The PDK used here is ASAP7 with modified .lib files: the timing, capacitance and power values were changed, while the .lef, .gds and wire RC files are unchanged. All results below are for the modified .lib, and differ from what the original PDK gives.

`src/rtl/post_tx_arbiter.sv`:
```
// Round-robin arbiter sharing the POST INPUT byte path between NREQ sources,
// locking the port to one source for up to BURST bytes of a message.
module post_tx_arbiter #(
    parameter int NREQ    = 2,
    parameter int BURST   = 16,
    parameter int HOLD_TO = 64
) (
    input  logic              refclk,
    input  logic              rst_n,
    input  logic [NREQ*8-1:0] req_data,
    input  logic [NREQ-1:0]   req_valid,
    input  logic [NREQ-1:0]   req_last,
    output logic [NREQ-1:0]   req_ready,
    output logic [7:0]        txin,
    output logic              tx_pending,
    input  logic              tx_taken,
    output logic [NREQ-1:0]   grant,
    output logic              busy
);

    localparam int IW = (NREQ > 1) ? $clog2(NREQ) : 1;

    typedef enum logic [1:0] {IDLE, PEND, WAIT} state_t;

    state_t          state, state_nx;
    logic [IW-1:0]   rr_ptr, rr_ptr_nx, owner, owner_nx, win;
    logic [7:0]      burst_cnt, burst_cnt_nx, hold_cnt, hold_cnt_nx, txin_nx;
    logic            last_f, last_f_nx, tx_pending_nx, found;
    logic [NREQ-1:0] grant_nx, ready_c;

    function automatic logic [7:0] src_byte(input logic [IW-1:0] i);
        return req_data[{i, 3'b000} +: 8];
    endfunction

    function automatic logic [7:0] burst_inc(input logic [7:0] cnt);
        return (cnt >= 8'(BURST)) ? cnt : cnt + 8'd1;
    endfunction

    // First valid source at or after rr_ptr, wrapping modulo NREQ.
    always_comb begin
        int idx;
        found = 1'b0;
        win   = '0;
        idx   = 0;
        for (int i = 0; i < NREQ; i++) begin
            idx = int'(rr_ptr) + i;
            if (idx >= NREQ) idx = idx - NREQ;
            if (!found && req_valid[idx]) begin
                found = 1'b1;
                win   = IW'(idx);
            end
        end
    end

    always_comb begin
        state_nx      = state;
        rr_ptr_nx     = rr_ptr;
        owner_nx      = owner;
        burst_cnt_nx  = burst_cnt;
        hold_cnt_nx   = hold_cnt;
        txin_nx       = txin;
        tx_pending_nx = tx_pending;
        grant_nx      = grant;
        last_f_nx     = last_f;
        ready_c       = '0;
        case (state)
            IDLE: begin
                if (found) begin
                    ready_c[win]  = 1'b1;
                    txin_nx       = src_byte(win);
                    tx_pending_nx = 1'b1;
                    grant_nx      = '0;
                    grant_nx[win] = 1'b1;
                    owner_nx      = win;
                    burst_cnt_nx  = 8'd1;
                    last_f_nx     = req_last[win];
                    state_nx      = PEND;
                end
            end
            PEND: begin
                if (tx_taken) begin
                    if (!last_f && burst_cnt < 8'(BURST)) begin
                        if (req_valid[owner]) begin
                            ready_c[owner] = 1'b1;
                            txin_nx        = src_byte(owner);
                            burst_cnt_nx   = burst_inc(burst_cnt);
                            last_f_nx      = req_last[owner];
                        end else begin
                            tx_pending_nx = 1'b0;
                            hold_cnt_nx   = 8'd0;
                            state_nx      = WAIT;
                        end
                    end else begin
                        tx_pending_nx = 1'b0;
                        grant_nx      = '0;
                        rr_ptr_nx     = (owner == IW'(NREQ - 1)) ? '0 : owner + IW'(1);
                        state_nx      = IDLE;
                    end
                end
            end
            WAIT: begin
                if (req_valid[owner]) begin
                    ready_c[owner] = 1'b1;
                    txin_nx        = src_byte(owner);
                    tx_pending_nx  = 1'b1;
                    burst_cnt_nx   = burst_inc(burst_cnt);
                    last_f_nx      = req_last[owner];
                    state_nx       = PEND;
                end else if (hold_cnt == 8'(HOLD_TO - 1)) begin
                    grant_nx  = '0;
                    rr_ptr_nx = (owner == IW'(NREQ - 1)) ? '0 : owner + IW'(1);
                    state_nx  = IDLE;
                end else begin
                    hold_cnt_nx = hold_cnt + 8'd1;
                end
            end
            default: state_nx = IDLE;
        endcase
    end

    // Reset also discards any byte held in txin; the source is not asked again.
    always_ff @(posedge refclk) begin
        if (!rst_n) begin
            state      <= IDLE;
            rr_ptr     <= '0;
            owner      <= '0;
            burst_cnt  <= 8'd0;
            hold_cnt   <= 8'd0;
            txin       <= 8'd0;
            tx_pending <= 1'b0;
            grant      <= '0;
            last_f     <= 1'b0;
        end else begin
            state      <= state_nx;
            rr_ptr     <= rr_ptr_nx;
            owner      <= owner_nx;
            burst_cnt  <= burst_cnt_nx;
            hold_cnt   <= hold_cnt_nx;
            txin       <= txin_nx;
            tx_pending <= tx_pending_nx;
            grant      <= grant_nx;
            last_f     <= last_f_nx;
        end
    end

    assign req_ready = rst_n ? ready_c : '0;
    assign busy      = (state != IDLE);

endmodule
```
`config.mk`:
```
export PLATFORM = asap7
export DESIGN_NAME = post_tx_arbiter
export DESIGN_NICKNAME = d
export VERILOG_FILES = /design/src/rtl/post_tx_arbiter.sv
export SDC_FILE = /design/constraint.sdc
export NUM_CORES = 1
export LEC_CHECK = 0
export ABC_AREA = 1
export BUFFER_PORTS_ARGS = -buffer_cell BUFx2_ASAP7_75t_R
export CAP_MARGIN = 20
export CORE_UTILIZATION = 40
export CORNER = TC
export CTS_CLUSTER_SIZE = 12
export DETAILED_ROUTE_END_ITERATION = 12
export PLACE_DENSITY = 0.58
export SLEW_MARGIN = 20
export SYNTH_ARGS = -nofsm -noshare
export SYNTH_HDL_FRONTEND = slang
export SYNTH_SLANG_ARGS = --single-unit
export TC_NLDM_LIB_FILES = /design/modified/asap7sc7p5t_AO_RVT_TT_nldm_211120.lib /design/modified/asap7sc7p5t_INVBUF_RVT_TT_nldm_220122.lib /design/modified/asap7sc7p5t_OA_RVT_TT_nldm_211120.lib /design/modified/asap7sc7p5t_SIMPLE_RVT_TT_nldm_211120.lib /design/modified/asap7sc7p5t_SEQ_RVT_TT_nldm_220123.lib
```
`constraint.sdc`:
```
# times in ps, capacitances in fF
create_clock -name refclk -period 670 [get_ports refclk]
set_clock_uncertainty 15 [all_clocks]
set_input_delay 134 -clock refclk [delete_from_list [all_inputs] [get_ports refclk]]
set_output_delay 134 -clock refclk [all_outputs]
set_load 10 [all_outputs]
```
`asap7_excerpts/config.mk`:
```
# From asap7/config.mk (excerpt)
# A value set with ?= is a default, which the design's own settings replace.
export DONT_USE_CELLS          = *x1p*_ASAP7* *xp*_ASAP7*
export DONT_USE_CELLS          += SDF* ICG*
export PLACE_DENSITY ?= 0.60
export MIN_ROUTING_LAYER       ?= M2
export MIN_CLK_ROUTING_LAYER   ?= M4
export MAX_ROUTING_LAYER       ?= M7
```
`asap7_excerpts/tech.lef`:
```
# From asap7/lef/asap7_tech_1x_201209.lef (excerpt)
LAYER M2
  TYPE ROUTING ;
  DIRECTION HORIZONTAL ;
  WIDTH 0.018 ;
  PITCH 0.045 0.036 ;
END M2
LAYER M3
  TYPE ROUTING ;
  DIRECTION VERTICAL ;
  PITCH 0.036 ;
  WIDTH 0.018 ;
END M3
LAYER M4
  TYPE ROUTING ;
  DIRECTION HORIZONTAL ;
  PITCH 0.048 ;
  WIDTH 0.024 ;
END M4
LAYER M5
  TYPE ROUTING ;
  DIRECTION VERTICAL ;
  PITCH 0.048 ;
  WIDTH 0.024 ;
END M5
LAYER M6
  TYPE ROUTING ;
  DIRECTION HORIZONTAL ;
  PITCH 0.064 ;
  WIDTH 0.032 ;
END M6
LAYER M7
  TYPE ROUTING ;
  DIRECTION VERTICAL ;
  PITCH 0.064 ;
  WIDTH 0.032 ;
  TYPE ROUTING ;
  DIRECTION VERTICAL ;
END M7
# From asap7/lef/asap7sc7p5t_28_R_1x_220121a.lef (excerpt)
SITE asap7sc7p5t
  CLASS CORE ;
  SIZE 0.054 BY 0.270 ;
END asap7sc7p5t
```
`asap7_excerpts/setRC.tcl`:
```
# From asap7/setRC.tcl (excerpt)
# kohm/um and fF/um, for estimates until the routed wires are extracted.
set_layer_rc -layer M2 -resistance 4.62311E-02 -capacitance 1.84542E-01
set_layer_rc -layer M3 -resistance 3.63251E-02 -capacitance 1.53955E-01
set_layer_rc -layer M4 -resistance 2.03083E-02 -capacitance 1.89434E-01
set_layer_rc -layer M5 -resistance 1.93005E-02 -capacitance 1.71593E-01
set_layer_rc -layer M6 -resistance 1.18619E-02 -capacitance 1.76146E-01
set_layer_rc -layer M7 -resistance 1.25311E-02 -capacitance 1.47030E-01
set_wire_rc -signal -resistance 3.23151E-02 -capacitance 1.73323E-01
set_wire_rc -clock -resistance 5.13971E-02 -capacitance 1.44549E-01
```
`asap7_excerpts/modified/cells.lib`:
```
/* modified .lib (not the original values) */
/* Excerpt of the modified library that the flow read. It holds, for a selection of cell families,
   the type with the most total area after synthesis of run 1. It also covers part of the worst
   setup path after synthesis of run 1. Some of that path's arcs have their delay table, with only
   the index points near the path's slews and loads. Further tables are examples, with their first
   few index points only. All files have the units and conditions of the first. Other cells,
   attributes and tables are omitted. */
/* /design/modified/asap7sc7p5t_AO_RVT_TT_nldm_211120.lib (modified) */
library (asap7sc7p5t_AO_RVT_TT_nldm_211120) {
  delay_model : table_lookup;
  capacitive_load_unit (1,ff);
  leakage_power_unit : "1pW";
  time_unit : "1ps";
  voltage_unit : "1V";
  input_threshold_pct_fall : 50;
  input_threshold_pct_rise : 50;
  nom_voltage : 0.7;
  output_threshold_pct_fall : 50;
  output_threshold_pct_rise : 50;
  slew_lower_threshold_pct_fall : 10;
  slew_lower_threshold_pct_rise : 10;
  slew_upper_threshold_pct_fall : 90;
  slew_upper_threshold_pct_rise : 90;
  lu_table_template (delay_template_7x7_x1) {
    variable_1 : input_net_transition;
    variable_2 : total_output_net_capacitance;
  }
  power_lut_template (power_template_7x7_x1) {
    variable_1 : input_transition_time;
    variable_2 : total_output_net_capacitance;
  }
  cell (AO21x1_ASAP7_75t_R) {
    area : 0.08748;
    pin (Y) {
      direction : output;
      function : "(A1 * A2) + (B)";
      max_capacitance : 46.08;
      timing () {
        related_pin : "A1";
        timing_sense : positive_unate;
        timing_type : combinational;
        cell_fall (delay_template_7x7_x1) {
          index_1 ("5, 10, 20, 40");
          index_2 ("1.44, 2.88");
          values ( \
            "27.5165, 33.8798", \
            "29.2943, 35.6696", \
            "33.2232, 39.6022", \
            "39.9938, 46.4594" \
          );
        }
      }
    }
    pin (A1) {
      direction : input;
      capacitance : 0.505983;
    }
    pin (A2) {
      direction : input;
      capacitance : 0.518718;
    }
    pin (B) {
      direction : input;
      capacitance : 0.519371;
    }
  }
  cell (AOI21x1_ASAP7_75t_R) {
    area : 0.11664;
    leakage_power () {
      value : 345.328;
    }
    pin (Y) {
      direction : output;
      function : "(!A1 * !B) + (!A2 * !B)";
      max_capacitance : 23.04;
      timing () {
        related_pin : "A2";
        timing_sense : negative_unate;
        timing_type : combinational;
        cell_fall (delay_template_7x7_x1) {
          index_1 ("10, 20");
          index_2 ("5.76, 11.52, 23.04");
          values ( \
            "28.4363, 48.2533, 87.7431", \
            "31.3879, 51.2155, 90.6308" \
          );
        }
      }
      internal_power () {
        related_pin : "B";
        when : "(!A1 * !A2)";
        rise_power (power_template_7x7_x1) {
          index_1 ("5, 10, 20");
          index_2 ("0.36, 0.72");
          values ( \
            "0.200389, 0.203507", \
            "0.19585, 0.199729", \
            "0.195644, 0.195595" \
          );
        }
      }
    }
    pin (A1) {
      direction : input;
      capacitance : 1.01239;
    }
    pin (A2) {
      direction : input;
      capacitance : 0.876593;
    }
    pin (B) {
      direction : input;
      capacitance : 1.03228;
    }
  }
}
/* /design/modified/asap7sc7p5t_INVBUF_RVT_TT_nldm_220122.lib (modified) */
library (asap7sc7p5t_INVBUF_RVT_TT_nldm_211120) {
  lu_table_template (delay_template_7x7_x1) {
    variable_1 : input_net_transition;
    variable_2 : total_output_net_capacitance;
  }
  cell (BUFx2_ASAP7_75t_R) {
    area : 0.0729;
    leakage_power () {
      value : 300.137;
    }
    pin (Y) {
      direction : output;
      function : "A";
      max_capacitance : 92.16;
      timing () {
        related_pin : "A";
        timing_sense : positive_unate;
        timing_type : combinational;
        cell_rise (delay_template_7x7_x1) {
          index_1 ("5, 10");
          index_2 ("1.44, 2.88");
          values ( \
            "19.1958, 22.9541", \
            "21.2108, 24.8901" \
          );
        }
      }
    }
    pin (A) {
      direction : input;
      capacitance : 0.491537;
    }
  }
  cell (INVx1_ASAP7_75t_R) {
    area : 0.04374;
    leakage_power () {
      value : 115.619;
    }
    pin (Y) {
      direction : output;
      function : "!A";
      max_capacitance : 46.08;
      timing () {
        related_pin : "A";
        timing_sense : negative_unate;
        timing_type : combinational;
        cell_fall (delay_template_7x7_x1) {
          index_1 ("5, 10, 20, 40");
          index_2 ("0.72, 1.44, 2.88");
          values ( \
            "7.86679, 10.999, 17.1323", \
            "10.1041, 13.3091, 19.4362", \
            "13.239, 17.5203, 24.1062", \
            "17.3824, 23.3476, 32.204" \
          );
        }
      }
    }
    pin (A) {
      direction : input;
      capacitance : 0.731515;
    }
  }
  cell (INVx3_ASAP7_75t_R) {
    area : 0.0729;
    pin (Y) {
      direction : output;
      function : "!A";
      max_capacitance : 92.16;
      timing () {
        related_pin : "A";
        timing_sense : negative_unate;
        timing_type : combinational;
        cell_fall (delay_template_7x7_x1) {
          index_1 ("40, 80, 160");
          index_2 ("2.88, 5.76");
          values ( \
            "19.024, 26.187", \
            "25.0535, 35.0175", \
            "32.6555, 46.417" \
          );
        }
      }
    }
    pin (A) {
      direction : input;
      capacitance : 2.08489;
    }
  }
}
/* /design/modified/asap7sc7p5t_OA_RVT_TT_nldm_211120.lib (modified) */
library (asap7sc7p5t_OA_RVT_TT_nldm_211120) {
  lu_table_template (delay_template_7x7_x1) {
    variable_1 : input_net_transition;
    variable_2 : total_output_net_capacitance;
  }
  cell (OA21x2_ASAP7_75t_R) {
    area : 0.10206;
    leakage_power () {
      value : 261.398;
    }
    pin (Y) {
      direction : output;
      function : "(A1 * B) + (A2 * B)";
      max_capacitance : 92.16;
      timing () {
        related_pin : "A1";
        timing_sense : positive_unate;
        timing_type : combinational;
        cell_rise (delay_template_7x7_x1) {
          index_1 ("5, 10");
          index_2 ("1.44, 2.88, 5.76");
          values ( \
            "30.2903, 35.5863, 44.7784", \
            "32.4743, 37.7667, 46.9475" \
          );
        }
      }
    }
    pin (A1) {
      direction : input;
      capacitance : 0.499216;
    }
    pin (A2) {
      direction : input;
      capacitance : 0.526402;
    }
    pin (B) {
      direction : input;
      capacitance : 0.515389;
    }
  }
}
/* /design/modified/asap7sc7p5t_SIMPLE_RVT_TT_nldm_211120.lib (modified) */
library (asap7sc7p5t_SIMPLE_RVT_TT_nldm_211120) {
  lu_table_template (delay_template_7x7_x1) {
    variable_1 : input_net_transition;
    variable_2 : total_output_net_capacitance;
  }
  power_lut_template (power_template_7x7_x1) {
    variable_1 : input_transition_time;
    variable_2 : total_output_net_capacitance;
  }
  cell (AND2x2_ASAP7_75t_R) {
    area : 0.08748;
    leakage_power () {
      value : 402.924;
    }
    pin (Y) {
      direction : output;
      function : "(A * B)";
      max_capacitance : 92.16;
      timing () {
        related_pin : "A";
        timing_sense : positive_unate;
        timing_type : combinational;
        cell_rise (delay_template_7x7_x1) {
          index_1 ("5, 10");
          index_2 ("1.44, 2.88");
          values ( \
            "24.9194, 29.5145", \
            "26.4728, 31.054" \
          );
        }
      }
    }
    pin (A) {
      direction : input;
      capacitance : 0.579991;
    }
    pin (B) {
      direction : input;
      capacitance : 0.631586;
    }
  }
  cell (NAND2x1_ASAP7_75t_R) {
    area : 0.08748;
    leakage_power () {
      value : 120.431;
    }
    pin (Y) {
      direction : output;
      function : "(!A) + (!B)";
      max_capacitance : 46.08;
      timing () {
        related_pin : "A";
        timing_sense : negative_unate;
        timing_type : combinational;
        cell_rise (delay_template_7x7_x1) {
          index_1 ("10, 20, 40");
          index_2 ("0.72, 1.44, 2.88");
          values ( \
            "11.8506, 14.8509, 20.4979", \
            "15.4357, 18.3794, 24.0963", \
            "20.9049, 24.8139, 31.5023" \
          );
        }
      }
      timing () {
        related_pin : "B";
        timing_sense : negative_unate;
        timing_type : combinational;
        cell_rise (delay_template_7x7_x1) {
          index_1 ("20, 40");
          index_2 ("0.72, 1.44, 2.88, 5.76");
          values ( \
            "13.0422, 16.4443, 22.1985, 33.4674", \
            "17.4204, 22.0621, 29.2885, 40.9799" \
          );
        }
      }
      internal_power () {
        related_pin : "B";
        rise_power (power_template_7x7_x1) {
          index_1 ("5, 10, 20");
          index_2 ("0.72, 1.44, 2.88");
          values ( \
            "0.211346, 0.219753, 0.226562", \
            "0.203031, 0.209618, 0.217237", \
            "0.194806, 0.199818, 0.20741" \
          );
        }
      }
    }
    pin (A) {
      direction : input;
      capacitance : 0.980281;
    }
    pin (B) {
      direction : input;
      capacitance : 0.980428;
    }
  }
  cell (NOR2x2_ASAP7_75t_R) {
    area : 0.1458;
    leakage_power () {
      value : 388.979;
    }
    pin (Y) {
      direction : output;
      function : "(!A * !B)";
      max_capacitance : 92.16;
      timing () {
        related_pin : "A";
        timing_sense : negative_unate;
        timing_type : combinational;
        cell_rise (delay_template_7x7_x1) {
          index_1 ("5, 10");
          index_2 ("1.44, 2.88, 5.76");
          values ( \
            "17.2473, 22.537, 32.9444", \
            "20.0054, 25.3294, 35.7888" \
          );
        }
      }
    }
    pin (A) {
      direction : input;
      capacitance : 1.93079;
    }
    pin (B) {
      direction : input;
      capacitance : 2.05083;
    }
  }
  cell (OR3x1_ASAP7_75t_R) {
    area : 0.08748;
    leakage_power () {
      value : 133.362;
    }
    pin (Y) {
      direction : output;
      function : "(A) + (B) + (C)";
      max_capacitance : 46.08;
      timing () {
        related_pin : "A";
        timing_sense : positive_unate;
        timing_type : combinational;
        cell_rise (delay_template_7x7_x1) {
          index_1 ("5, 10");
          index_2 ("0.72, 1.44, 2.88");
          values ( \
            "22.618, 27.8205, 37.7072", \
            "25.4667, 30.6593, 40.5617" \
          );
        }
      }
    }
    pin (A) {
      direction : input;
      capacitance : 0.609254;
    }
    pin (B) {
      direction : input;
      capacitance : 0.569654;
    }
    pin (C) {
      direction : input;
      capacitance : 0.569948;
    }
  }
  cell (XOR2x2_ASAP7_75t_R) {
    area : 0.16038;
    leakage_power () {
      value : 521.663;
    }
    pin (Y) {
      direction : output;
      function : "(A * !B) + (!A * B)";
      max_capacitance : 92.16;
      timing () {
        related_pin : "A";
        timing_sense : positive_unate;
        timing_type : combinational;
        when : "!B";
        cell_rise (delay_template_7x7_x1) {
          index_1 ("5, 10, 20");
          index_2 ("1.44, 2.88");
          values ( \
            "24.6371, 28.8155", \
            "25.9273, 30.1028", \
            "28.3196, 32.4756" \
          );
        }
      }
    }
    pin (A) {
      direction : input;
      capacitance : 0.718253;
    }
    pin (B) {
      direction : input;
      capacitance : 0.758184;
    }
  }
}
/* /design/modified/asap7sc7p5t_SEQ_RVT_TT_nldm_220123.lib (modified) */
library (asap7sc7p5t_SEQ_RVT_TT_nldm_220123) {
  lu_table_template (delay_template_7x7) {
    variable_1 : input_net_transition;
    variable_2 : total_output_net_capacitance;
  }
  power_lut_template (passive_power_template_7x1) {
    variable_1 : input_transition_time;
  }
  cell (DFFHQNx1_ASAP7_75t_R) {
    area : 0.2916;
    leakage_power () {
      value : 475.556;
    }
    pin (QN) {
      direction : output;
      function : "IQN";
      max_capacitance : 46.08;
      timing () {
        related_pin : "CLK";
        timing_sense : non_unate;
        timing_type : rising_edge;
        cell_rise (delay_template_7x7) {
          index_1 ("5, 10");
          index_2 ("5.76, 11.52, 23.04");
          values ( \
            "97.0933, 128.527, 189.244", \
            "99.3957, 130.83, 191.541" \
          );
        }
      }
    }
    pin (CLK) {
      direction : input;
      capacitance : 0.52221;
      internal_power () {
        when : "(!D * !QN)";
        fall_power (passive_power_template_7x1) {
          index_1 ("5, 10");
          values ( \
            "0.510715, 0.50766" \
          );
        }
      }
    }
    pin (D) {
      direction : input;
      capacitance : 0.614704;
    }
    ff (IQN,IQNN) {
      clocked_on : "CLK";
      next_state : "!D";
    }
  }
}
```
Results with the modified .lib:
Word level (Yosys, flattened, before mapping):

Index checks and enable logic that the tools add are counted.

* register bits after elaboration: 32
* input port bits: 23
* output and inout bits: 14
* word-level logic and storage cells: 132

* reduce and logical (&&, ||, !) cells: 17
* order comparisons: 10
* shift operators: 2
* add/subtract/negate cells: 6
* mux-type cells: 74
* equal/unequal tests: 14

Operators by type and width (number)
* two-way mux 8 bit: 14
* < comparator 32 x 3 -> 1 bit, second input constant: 2
* two-way mux 32 bit: 2
* case mux 8 bit (3 select lines): 2
* two-way mux 1 bit: 32
* indexed part select 16 x 5 -> 8 bit: 2
* two-way mux 2 bit: 15
* != test 2 bit, second input constant: 9
* case mux 2 bit (3 select lines): 3
* adder 8 x 1 -> 8 bit, second input constant: 2
* case mux 8 bit (2 select lines): 1
* AND reduction 6 bit: 2
* AND reduction 5 bit: 2
* == test 8 x 6 -> 1 bit, second input constant: 1
* >= comparator 8 x 5 -> 1 bit, second input constant: 1
* < comparator 8 x 5 -> 1 bit, second input constant: 1
* AND reduction 4 bit: 2
* != test 3 bit, second input constant: 2
* case mux 1 bit (3 select lines): 2
* logical AND 1 bit: 4
* < comparator 1 x 2 -> 1 bit, second input constant: 2
* nonzero test 2 bit: 2
* nonzero test 3 bit: 1
* subtractor 1 x 2 -> 3 bit, second input constant: 1
* other kinds (13): 16

Depth between registers and ports, before layout:

Gate-level depths: netlist of run 1.

* depth in word-level cells: 16
* depth in mapped cells: 10
* depth with buffers taken out: 10

Worst setup path before layout of run 1:

Ideal clock, no wire load.

* path type: reg-to-output
* from: reg state[0]
* to: out req_ready[0]
* arrival time: 313.6 ps
* required time: 521.0 ps
* buffers on the path: 0
* slack: 207.4 ps
* cell stages (with the launch flop): 9
* cells stage by stage: DFFHQNx1 -> INVx3 -> NAND2x1 -> INVx3 -> NAND2x1 -> INVx1 -> AO21x1 -> NAND2x1 -> AOI21x1

* cells in the longest elaborated chain, start to end: 3
* elaborated cells on any way between the ends: 5
* those cells by class: eq/ne (2); mux (2); reduce/logical (1)

RTL lines
* start, declared: RTL line 25 `state_t state, state_nx;`
* start signal, assigned: RTL line 134 `state <= state_nx;`
* == test 2 bit, or another cell as far along: RTL line 66 `case (state)`
* case mux 2 bit (3 select lines) *: RTL line 66
* two-way mux 2 bit *: RTL line 146 `assign req_ready = rst_n ? ready_c : '0;`
* end, declared: RTL line 13 `output logic [NREQ-1:0] req_ready,`

Mark *: on every way between the ends. The rest lies on a longest branch, timed or not.

Final worst setup path of run 1:

* from: reg state[1]
* to: out req_ready[0]

Same word-level chain as after synthesis.

Use of the excerpt's cells after synthesis of run 1:

Instances and area
* DFFHQNx1: number 32, area of all instances 9.331 um^2
* NAND2x1: number 72, area of all instances 6.299 um^2
* AOI21x1: number 37, area of all instances 4.316 um^2
* INVx1: number 63, area of all instances 2.756 um^2
* AO21x1: number 16, area of all instances 1.400 um^2
* OA21x2: number 9, area of all instances 0.919 um^2
* XOR2x2: number 3, area of all instances 0.481 um^2
* OR3x1: number 5, area of all instances 0.437 um^2
* AND2x2: number 4, area of all instances 0.350 um^2
* BUFx2: number 4, area of all instances 0.292 um^2
* NOR2x2: number 2, area of all instances 0.292 um^2
* INVx3: number 2, area of all instances 0.146 um^2
* types not in the excerpt (13): number 38, area of all instances 5.278 um^2
* total: number 287, area of all instances 32.295 um^2

Worst setup path after synthesis of run 1, arc by arc:

Ideal clock, no wire load.

* path type: reg-to-output
* launch clock arrival: 0.0 ps

Arc by arc
* DFFHQNx1: timing arc CLK to QN, edge in and out rise to rise, input slew 0.0 ps, load 6.04 fF, cell delay 96.3 ps
* INVx3: timing arc A to Y, edge in and out rise to fall, input slew 83.9 ps, load 3.44 fF, cell delay 27.4 ps
* NAND2x1: timing arc B to Y, edge in and out fall to rise, input slew 32.0 ps, load 5.35 fF, cell delay 36.3 ps
* INVx3: timing arc A to Y, edge in and out rise to fall, input slew 62.0 ps, load 3.88 fF, cell delay 25.4 ps
* NAND2x1: timing arc A to Y, edge in and out fall to rise, input slew 28.8 ps, load 0.73 fF, cell delay 17.9 ps
* INVx1: timing arc A to Y, edge in and out rise to fall, input slew 17.8 ps, load 1.37 fF, cell delay 16.2 ps
* AO21x1: timing arc A1 to Y, edge in and out fall to fall, input slew 17.8 ps, load 1.96 fF, cell delay 34.7 ps
* NAND2x1: timing arc B to Y, edge in and out fall to rise, input slew 23.1 ps, load 0.88 fF, cell delay 14.5 ps
* AOI21x1: timing arc A2 to Y, edge in and out rise to fall, input slew 16.2 ps, load 10.00 fF, cell delay 44.8 ps

* arrival time: 313.6 ps
* required time: 521.0 ps
* slack: 207.4 ps

Results with the modified .lib:
==> impl_metrics.env, run 1 <==
export IMPL_rows=32
export IMPL_p_per_area_nw_per_um2=5760
export IMPL_cts_root_buffer="BUFx2"
export IMPL_synth_most_common_cell="NAND2x1"
export IMPL_clock_sinks=32
export IMPL_ctsResizeCount=0
export IMPL_htreeDepth=2
export IMPL_stdcell_area_um2=36.7
export IMPL_drtIter0Drc=35
export IMPL_p_seq_frac=0.327
export IMPL_cp_end_kind="primary output"
export IMPL_postRouteAntennaNets=0
export IMPL_hold_class="register to register"
export IMPL_drv_slew=0
export IMPL_grt_pass1_wl_um=920
export IMPL_hold_end="burst_cnt[4]"
export IMPL_critPathArrivalTime_ps=420
export IMPL_dr_pass1_iters=3
export IMPL_cp_max_fo=9
export IMPL_final_cells=389
export IMPL_via_count=2164
export IMPL_hpwlAfterDp_um=415
export IMPL_synth_cell_types=25
export IMPL_drt_wirelength_per_cell_um=1.35
export IMPL_syn_nets=310
export IMPL_status="finished clean"
export IMPL_die_h_um=11.0
export IMPL_worstSetupPathType="register to primary output"
export IMPL_netlist_area_um2=32.3
export IMPL_synthArstFlopShare=0
export IMPL_placed_cell_area_um2=36.0
export IMPL_whs_path_depth=1
export IMPL_min_from="burst_cnt[4]"
export IMPL_slew_limit_headroom=0.445
export IMPL_tightest_slew_ps=178
export IMPL_whs_ps=55.7
export IMPL_n_fill_cell=441
export IMPL_utilization=0.476
export IMPL_avgSynthCellArea_um2=0.113
export IMPL_grt_use_total=0.0569
export IMPL_first_global_vias=2165
export IMPL_vias_per_cell=5.56
export IMPL_grt_max_degree=29
export IMPL_design_core_area_um2=77.0
export IMPL_setup_viol=0
export IMPL_cts_hold_buf=0
export IMPL_gp_congestion=0.531
export IMPL_cts_tree="done"
export IMPL_r2r_end="txin[6]"
export IMPL_num_io_pins=37
export IMPL_synthTopCellsByCount="NAND2x1 (72), INVx1 (63), AOI21x1 (37)"
export IMPL_r2r_slack_ps=208
export IMPL_cts_clk_slew_worst_paths_ps=46
export IMPL_p_switching_mw=0.108
export IMPL_numPlacedInstances=381
export IMPL_max_cap_violations=0
export IMPL_insertion_delay_ps=61
export IMPL_start_util=0.420
export IMPL_fin_crit_ps=569
export IMPL_worstSetupStartpointType="register"
export IMPL_die_width_um=11.0
export IMPL_rr_startpoint="state[0]"
export IMPL_swShare=0.512
export IMPL_rsz0062_at_grt="false"
export IMPL_irDropWorstVdd_v=0.00120
export IMPL_drt_total_wl_um=524
export IMPL_postSynthCellCount=287
export IMPL_required_ps=521
export IMPL_die_area_um2=121
export IMPL_port_buffers=36
export IMPL_min_period_over_period=0.850
export IMPL_internal_power_mw=0.103
export IMPL_cts_made_buffers=5
export IMPL_nets=347
export IMPL_drive_above_1_share=0.234
export IMPL_area_delta_synth_final_pct=13.5
export IMPL_timing_final_hold_violations=0
export IMPL_netlist_top_cells_area="DFFHQNx1 (29%), NAND2x1 (20%), AOI21x1 (13%)"
export IMPL_n_antenna_cell=0
export IMPL_clock_path_buffers=2
export IMPL_clkPwrFrac=0.163
export IMPL_synth_top_area_cell="DFFHQNx1"
export IMPL_ys_ff_latch=32
export IMPL_ff2ff_path_depth=7
export IMPL_synth_seq_area_share=0.289
export IMPL_synth_top_cell_area_share=0.289
export IMPL_yosys_warnings=1
export IMPL_max_freq_mhz=1760
export IMPL_drc=0
export IMPL_postCtsSetupBuffers=0
export IMPL_p_leak_nw=59.2
export IMPL_tns_ps=0
export IMPL_grt_overflow_total=0
export IMPL_comb_power_share=0.510
export IMPL_synth_main_ff_cell="DFFHQNx1"
worst max-delay path by stage:
stage | slack [ps] | from | endpoint | cells past startpoint
after global routing | 78 | state[1] | req_ready[1] | 7
final | 101 | state[1] | req_ready[0] | 7
after CTS | 98 | state[1] | req_ready[0] | 7
after global placement | 180 | state[1] | req_ready[0] | 7
after floorplan | 207 | state[0] | req_ready[0] | 8
after detailed placement | 177 | state[1] | req_ready[0] | 7
worst max-delay path, cell delays in order (launching register included):
cell	delay, ps
DFFHQNx1	110
INVx4	26
NAND2x2	36
INVx1	65
AO21x1	50
NAND2x1	15
AOI21x1	12
BUFx2	43
per-layer routing:
metal | vias up | routed length (um) | track usage
M7 | - | 0 | 0
M6 | 0 | 0 | 0
M5 | 0 | 24 | 0.0182
M4 | 28 | 28 | 0.0211
M3 | 67 | 254 | 0.117
M2 | 1121 | 217 | 0.121
M1 | 948 | - | -
cell type report:
class	count	area [um^2]	area share
flip-flops and latches	32	9.33	0.254
inverters	70	3.32	0.0907
clock inverters	3	0.262	0.00716
repair buffers	37	2.71	0.0740
well taps	64	1.87	0.0509
multi-input cells	178	18.8	0.513
clock buffers	5	0.365	0.00994
cells in the final DEF, fill, tap and decap left out, drive strengths merged:
cell | netlist | layout
AND3 | 2 | 2
NOR2 | 5 | 5
DFFHQN | 32 | 32
INV | 70 | 73
AOI21 | 37 | 37
NAND3 | 17 | 17
AND4 | 1 | 1
NAND2 | 76 | 76
OR3 | 5 | 5
XOR2 | 3 | 3
OA21 | 9 | 9
OAI21 | 2 | 2
OR4 | 1 | 1
AND2 | 4 | 4
BUF | 7 | 42
AO21 | 16 | 16
cells by family after synthesis:
group	Yosys count	share of synthesized area
xor gates and xnor gates	3	0.0149
and+or+nand+nor	111	0.355
DFF	32	0.289
AOI/OAI and AO/OA	64	0.213
buffers and inverters	77	0.129
flip-flops by register name, summed over array words and instances, names as in the netlist:
| name | flops |
|---|---|
| burst_cnt | 8 |
| hold_cnt | 8 |
| txin | 8 |
| grant | 2 |
| state | 2 |
| last_f | 1 |
| owner | 1 |
| rr_ptr | 1 |
| tx_pending | 1 |
power groups by stage:
stage          clock network, mW  registers, mW  logic (mW)
6_report                  0.0344         0.0691       0.108
5_1_grt                   0.0369         0.0697       0.113
4_1_cts                   0.0352         0.0691       0.109
3_5_place_dp                   0         0.0716       0.109
3_3_place_gp                   0         0.0715       0.109
2_1_floorplan                  0         0.0710      0.0978
per-stage QoR:
stage / setup WS [ps] / total power, mW
finish: 101 / 0.211
global route: 77.8 / 0.220
CTS: 97.6 / 0.213
global placement: 180 / 0.180
floorplan: 207 / 0.169
detailed placement: 177 / 0.180
Power figures use the tool's default switching activity.
==> run 2, diff against run 1 <==
--- a/config.mk
+++ b/config.mk
@@ -12,7 +12,7 @@
 export CORNER = TC
 export CTS_CLUSTER_SIZE = 12
 export DETAILED_ROUTE_END_ITERATION = 12
-export PLACE_DENSITY = 0.58
+export PLACE_DENSITY = 0.6
 export SLEW_MARGIN = 20
 export SYNTH_ARGS = -nofsm -noshare
 export SYNTH_HDL_FRONTEND = slang
==> constraint.sdc (replaced) <==
# times in ps, capacitances in fF
create_clock -name refclk -period 482 [get_ports refclk]
set_clock_uncertainty 15 [all_clocks]
set_input_delay 96.4 -clock refclk [delete_from_list [all_inputs] [get_ports refclk]]
set_output_delay 96.4 -clock refclk [all_outputs]
set_load 10 [all_outputs]
Results with the modified .lib:
==> run 2 against run 1 <==
  * Final cell count grew 3.1%
  * Flip-flop and latch count is the same
  * Worst hold slack lost 2.5 ps
  * Clock-buffer cell count grew 2
  * Non-clock buffer count grew 12
  * Worst setup slack lost 82 ps
  * Core utilization grew 1.8 points
  * Combinational power grew 46%
  * Critical path depth grew 2
  * First-iteration DRC count shrank 46%
  * Die area is the same
  * Design area grew 3.8%
  * Critical endpoint unchanged
==> impl_metrics.env, run 2 (synthesis gave the netlist of run 1 again) <==
export IMPL_status="finished clean"
export IMPL_top_regs="burst_cnt x8, hold_cnt x8, txin x8"
export IMPL_n_fill_cell=440
export IMPL_layout_common_cells="NAND2x1 (71), INVx1 (60), BUFx2 (39), AOI21x1 (37), DFFHQNx1 (31)"
export IMPL_insertion_delay_ps=60
export IMPL_worstSetupPathType="register to primary output"
export IMPL_max_cap_violations=0
export IMPL_stdcell_area_um2=38.1
export IMPL_vias_per_cell=5.52
export IMPL_nets=359
export IMPL_cts_root_buffer="BUFx2"
export IMPL_drt_wirelength_per_cell_um=1.32
export IMPL_die_area_um2=121
export IMPL_crit_start="state[0]"
export IMPL_die_width_um=11.0
export IMPL_cp_end_kind="primary output"
export IMPL_postRouteAntennaNets=0
export IMPL_worst_path_max_delay_cell="DFFHQNx1"
export IMPL_hold_class="primary input to register"
export IMPL_multi_input_area_um2=18.9
export IMPL_dr_wl_m4_um=28
export IMPL_p_switching_mw=0.149
export IMPL_drv_slew=0
export IMPL_htreeDepth=2
export IMPL_clkPwrFrac=0.175
export IMPL_crit_path_end="req_ready[0]"
export IMPL_first_global_vias=2207
export IMPL_grt_max_degree=19
export IMPL_num_io_pins=37
export IMPL_p_leak_nw=65.5
export IMPL_seq_area_um2=9.35
export IMPL_grt_use_total=0.0573
export IMPL_grt_pass1_wl_um=912
export IMPL_worstSetupStartpointType="register"
export IMPL_whs_path_depth=3
export IMPL_cts_hold_buf=0
export IMPL_cts_clk_slew_worst_paths_ps=39
export IMPL_rr_startpoint="hold_cnt[0]"
export IMPL_drc=0
export IMPL_layout_commonest_cell="NAND2x1"
export IMPL_wl_m2_um=216
export IMPL_cp_max_fo=4
export IMPL_n_antenna_cell=0
export IMPL_r2r_slack_ps=50
export IMPL_required_ps=371
export IMPL_area_delta_synth_final_pct=17.9
export IMPL_comb_power_share=0.515
export IMPL_cts_tree="done"
export IMPL_min_period_over_period=0.962
export IMPL_gp_congestion=0.541
export IMPL_hpwlAfterDp_um=410
export IMPL_fin_crit_ps=464
export IMPL_drtIter0Drc=19
export IMPL_routed_top_layer="M5"
export IMPL_slew_limit_headroom=0.491
export IMPL_slowest_delay_ps=91
export IMPL_r2r_end="hold_cnt[6]"
export IMPL_swShare=0.486
export IMPL_cp_cell_sequence="INVx3 -> NAND2x2 -> INVx3 -> NAND2x1 -> INVx2 -> AO21x1 -> NAND2x1 -> AOI21x1 -> BUFx6f"
export IMPL_irDropWorstVdd_v=0.00203
export IMPL_whs_ps=53.1
export IMPL_clock_path_buffers=2
export IMPL_clock_sinks=32
export IMPL_dr_pass1_iters=3
export IMPL_p_seq_frac=0.309
export IMPL_drt_total_wl_um=531
export IMPL_routed_wl_m3_um=255
export IMPL_critPathArrivalTime_ps=352
export IMPL_timing_final_hold_violations=0
export IMPL_via_count=2214
export IMPL_placed_cell_area_um2=36.4
export IMPL_max_freq_mhz=2160
export IMPL_port_buffers=36
export IMPL_rows=32
export IMPL_drive_above_1_share=0.273
export IMPL_ff2ff_path_depth=10
export IMPL_start_util=0.420
export IMPL_internal_power_mw=0.157
export IMPL_p_per_area_nw_per_um2=8040
export IMPL_grt_overflow_total=0
export IMPL_design_core_area_um2=77.0
export IMPL_die_h_um=11.0
export IMPL_setup_viol=0
export IMPL_tightest_slew_ps=163
export IMPL_cts_made_buffers=5
==> run 2: through the flow <==
| step | setup TNS (ps) | setup WS, ps | util | instances | power (mW) |
|---|---|---|---|---|---|
| floorplan | 0 | 44.8 | - | 287 | 0.235 |
| detailed placement | 0 | 52.9 | 0.473 | 385 | 0.254 |
| finish | 0 | 18.3 | 0.495 | 401 | 0.306 |
| global route | -1.06 | -1.06 | 0.495 | 401 | 0.318 |
| CTS | 0 | 0.0610 | 0.490 | 399 | 0.307 |
| global placement | 0 | 57.2 | 0.473 | 385 | 0.254 |
==> run 2: timing repair <==
item,CTS,global route
endpoints found under the setup margin,2,2
gates resized for setup,4,6
setup buffers,6,2
pin swaps,0,4
cloned,0,0
==> run 2: critical path, delay by kind of cell (launching register included) <==
family	cells	cell delay (ps)
simple gates	3	60
flops	1	91
buf+inv	4	93
compound gates	2	47
==> run 2: layer usage <==
layer / vias to the layer above / global-route usage
M7: - / 0
M6: 0 / 0
M5: 0 / 0.0264
M4: 35 / 0.0205
M3: 74 / 0.113
M2: 1133 / 0.121
M1: 972 / -
==> run 2: how the worst min path moves through the flow <==
stage	from	endpoint	slack, ps
after floorplan	burst_cnt[4]	burst_cnt[4]	53
after global placement	burst_cnt[4]	burst_cnt[4]	55
after detailed placement	burst_cnt[4]	burst_cnt[4]	57
after CTS	rst_n	burst_cnt[4]	50
after global routing	rst_n	burst_cnt[4]	50
final	rst_n	burst_cnt[4]	53
==> run 2: final cells by class <==
class                   instances  area share
inverters                      70      0.0881
clock inverters                 1     0.00191
repair buffers                 49       0.103
multi-input cells             178       0.496
well taps                      64      0.0490
clock buffers                   7      0.0172
flip-flops and latches         32       0.245
==> run 2: power groups by stage <==
stage          logic (mW)  registers (mW)  clock network (mW)
2_1_floorplan       0.136          0.0986                   0
3_3_place_gp        0.156          0.0985                   0
3_5_place_dp        0.156          0.0984                   0
4_1_cts             0.158          0.0948              0.0544
5_1_grt             0.165          0.0956              0.0569
6_report            0.158          0.0947              0.0536
==> run 3, diff against run 2 <==
--- a/config.mk
+++ b/config.mk
@@ -8,11 +8,13 @@
 export ABC_AREA = 1
 export BUFFER_PORTS_ARGS = -buffer_cell BUFx2_ASAP7_75t_R
 export CAP_MARGIN = 20
-export CORE_UTILIZATION = 40
+export CELL_PAD_IN_SITES_DETAIL_PLACEMENT = 1
+export CELL_PAD_IN_SITES_GLOBAL_PLACEMENT = 2
+export CORE_UTILIZATION = 32
 export CORNER = TC
 export CTS_CLUSTER_SIZE = 12
 export DETAILED_ROUTE_END_ITERATION = 12
-export PLACE_DENSITY = 0.6
+export PLACE_DENSITY = 0.74
 export SLEW_MARGIN = 20
 export SYNTH_ARGS = -nofsm -noshare
 export SYNTH_HDL_FRONTEND = slang
Results with the modified .lib:
==> run 3 against run 2 <==
  * Maximum frequency shrank 0.23%
  * Core utilization down 10 points
  * First-iteration DRC count increased by 5.3%
  * Worst hold slack improved by 2.5 ps
  * Clock power down 15%
  * Register-to-register slack better by 4 ps
  * Final cell count rose by 1.7%
  * Design area unchanged
  * Largest cell class unchanged
  * Largest power group unchanged
==> impl_metrics.env, run 3 (synthesis gave the netlist of run 1 again) <==
export IMPL_cts_made_buffers=5
export IMPL_whs_path_depth=3
export IMPL_num_io_pins=37
export IMPL_cp_end_kind="primary output"
export IMPL_rsz0062_at_grt="true"
export IMPL_status="finished clean"
export IMPL_layout_commonest_cell="NAND2x1"
export IMPL_max_cap_violations=0
export IMPL_p_per_area_nw_per_um2=7890
export IMPL_dr_pass1_iters=2
export IMPL_die_h_um=12.0
export IMPL_drv_slew=0
export IMPL_tightest_slew_ps=162
export IMPL_hpwlAfterDp_um=458
export IMPL_crit_cells=9
export IMPL_required_ps=371
export IMPL_n_fill_cell=653
export IMPL_gp_congestion=0.510
export IMPL_worstSetupStartpointType="register"
export IMPL_utilization=0.392
export IMPL_top_regs="burst_cnt x8, hold_cnt x8, txin x8"
export IMPL_n_antenna_cell=0
export IMPL_clock_sinks=32
export IMPL_irDropWorstVdd_v=0.00192
export IMPL_seq_area_um2=9.35
export IMPL_cts_hold_buf=0
export IMPL_die_width_um=12.0
export IMPL_cp_cell_sequence="AND4x1 -> NAND2x1 -> INVx2 -> NAND2x1 -> INVx1 -> AO21x1 -> NAND2x1 -> AOI21x1 -> BUFx6f"
export IMPL_area_delta_synth_final_pct=17.9
export IMPL_max_freq_mhz=2150
export IMPL_worst_path_max_delay_cell="DFFHQNx1"
export IMPL_drt_wirelength_per_cell_um=1.44
export IMPL_via_count=2209
export IMPL_cts_tree="done"
export IMPL_place_worst_setup_slack_ps=53.4
export IMPL_min_period_over_period=0.964
export IMPL_drtIter0Drc=20
export IMPL_critPathArrivalTime_ps=353
export IMPL_clock_path_buffers=2
export IMPL_fin_crit_ps=465
export IMPL_port_buffers=36
export IMPL_first_global_vias=2285
export IMPL_drc=0
export IMPL_grt_max_degree=29
export IMPL_cts_clk_slew_worst_paths_ps=39
export IMPL_slowest_delay_ps=84
export IMPL_setup_viol=0
export IMPL_insertion_delay_ps=59
export IMPL_grt_overflow_total=0
export IMPL_ff2ff_path_depth=10
export IMPL_drt_total_wl_um=589
export IMPL_timing_final_ws_setup_ps=17.3
export IMPL_grt_use_total=0.0518
export IMPL_multi_input_area_um2=18.9
export IMPL_crit_buf_inv=3
export IMPL_postRouteAntennaNets=0
export IMPL_worstSetupPathType="register to primary output"
export IMPL_grt_pass1_wl_um=996
export IMPL_whs_ps=55.6
export IMPL_die_area_um2=145
export IMPL_htreeDepth=2
export IMPL_hold_class="primary input to register"
export IMPL_cts_root_buffer="BUFx2"
export IMPL_design_core_area_um2=97.1
export IMPL_drive_above_1_share=0.268
export IMPL_rows=36
export IMPL_cpMostUsedCell="NAND2x1"
export IMPL_timing_final_hold_violations=0
export IMPL_start_util=0.333
export IMPL_final_cells=408
export IMPL_p_leak_nw=64.2
export IMPL_vias_per_cell=5.41
export IMPL_nets=358
export IMPL_layout_common_cells="NAND2x1 (71), INVx1 (61), BUFx2 (39), AOI21x1 (37), DFFHQNx1 (31)"
export IMPL_r2r_slack_ps=53
export IMPL_slew_limit_headroom=0.493
export IMPL_cp_max_fo=2
export IMPL_critPathTopFamily="simple AND/OR/NAND/NOR gates"
export IMPL_numPlacedInstances=393
run 3: tightest hold or removal path: cells and delay by family:
family | cells | cell delay (ps)
AOI/OAI and AO/OA | 1 | 11
and+or+nand+nor | 1 | 18
buffers and inverters | 1 | 28
run 3: layer usage:
layer / track usage / vias up / wire [um]
M1: - / 970 / -
M2: 0.110 / 1149 / 254
M3: 0.104 / 58 / 277
M4: 0.0166 / 32 / 25
M5: 0.0210 / 0 / 32
M6: 0 / 0 / 0
M7: 0 / - / 0
run 3: what timing repair did:
item                       in CTS  in global routing
gates resized for setup         6                  3
setup buffers                   1                  6
hold endpoints to repair        0                  0
pin swaps                       1                  2
setup endpoints to repair       2                  2
run 3: cell type report:
class                      count  area share
multi-input combinational    178       0.496
sequential                    32       0.245
timing repair buffer          48       0.100
inverter                      70      0.0877
tap                           72      0.0552
clock buffer                   6      0.0123
clock inverter                 2     0.00345
run 3: where the power goes:
part           switching, mW  total (mW)  leakage (nW)  internal (mW)
registers            0.00729      0.0948          14.9         0.0875
logic                  0.112       0.160          48.0         0.0482
clock network         0.0297      0.0456          1.30         0.0159
run 3: through the flow:
stage / cell area, um^2 / TNS (ps) / total power, mW
floorplan: 32.3 / 0 / 0.235
global placement: 36.6 / 0 / 0.255
detailed placement: 36.6 / 0 / 0.255
CTS: 37.5 / 0 / 0.301
global route: 38.1 / -0.460 / 0.314
finish: 38.1 / 0 / 0.300
run 3: worst paths after layout:
kind | start | to
setup / recovery | burst_cnt[6] | req_ready[1]
hold reg to reg | txin[0] | txin[0]
hold / removal | rst_n | burst_cnt[4]
setup reg to reg | hold_cnt[0] | hold_cnt[6]
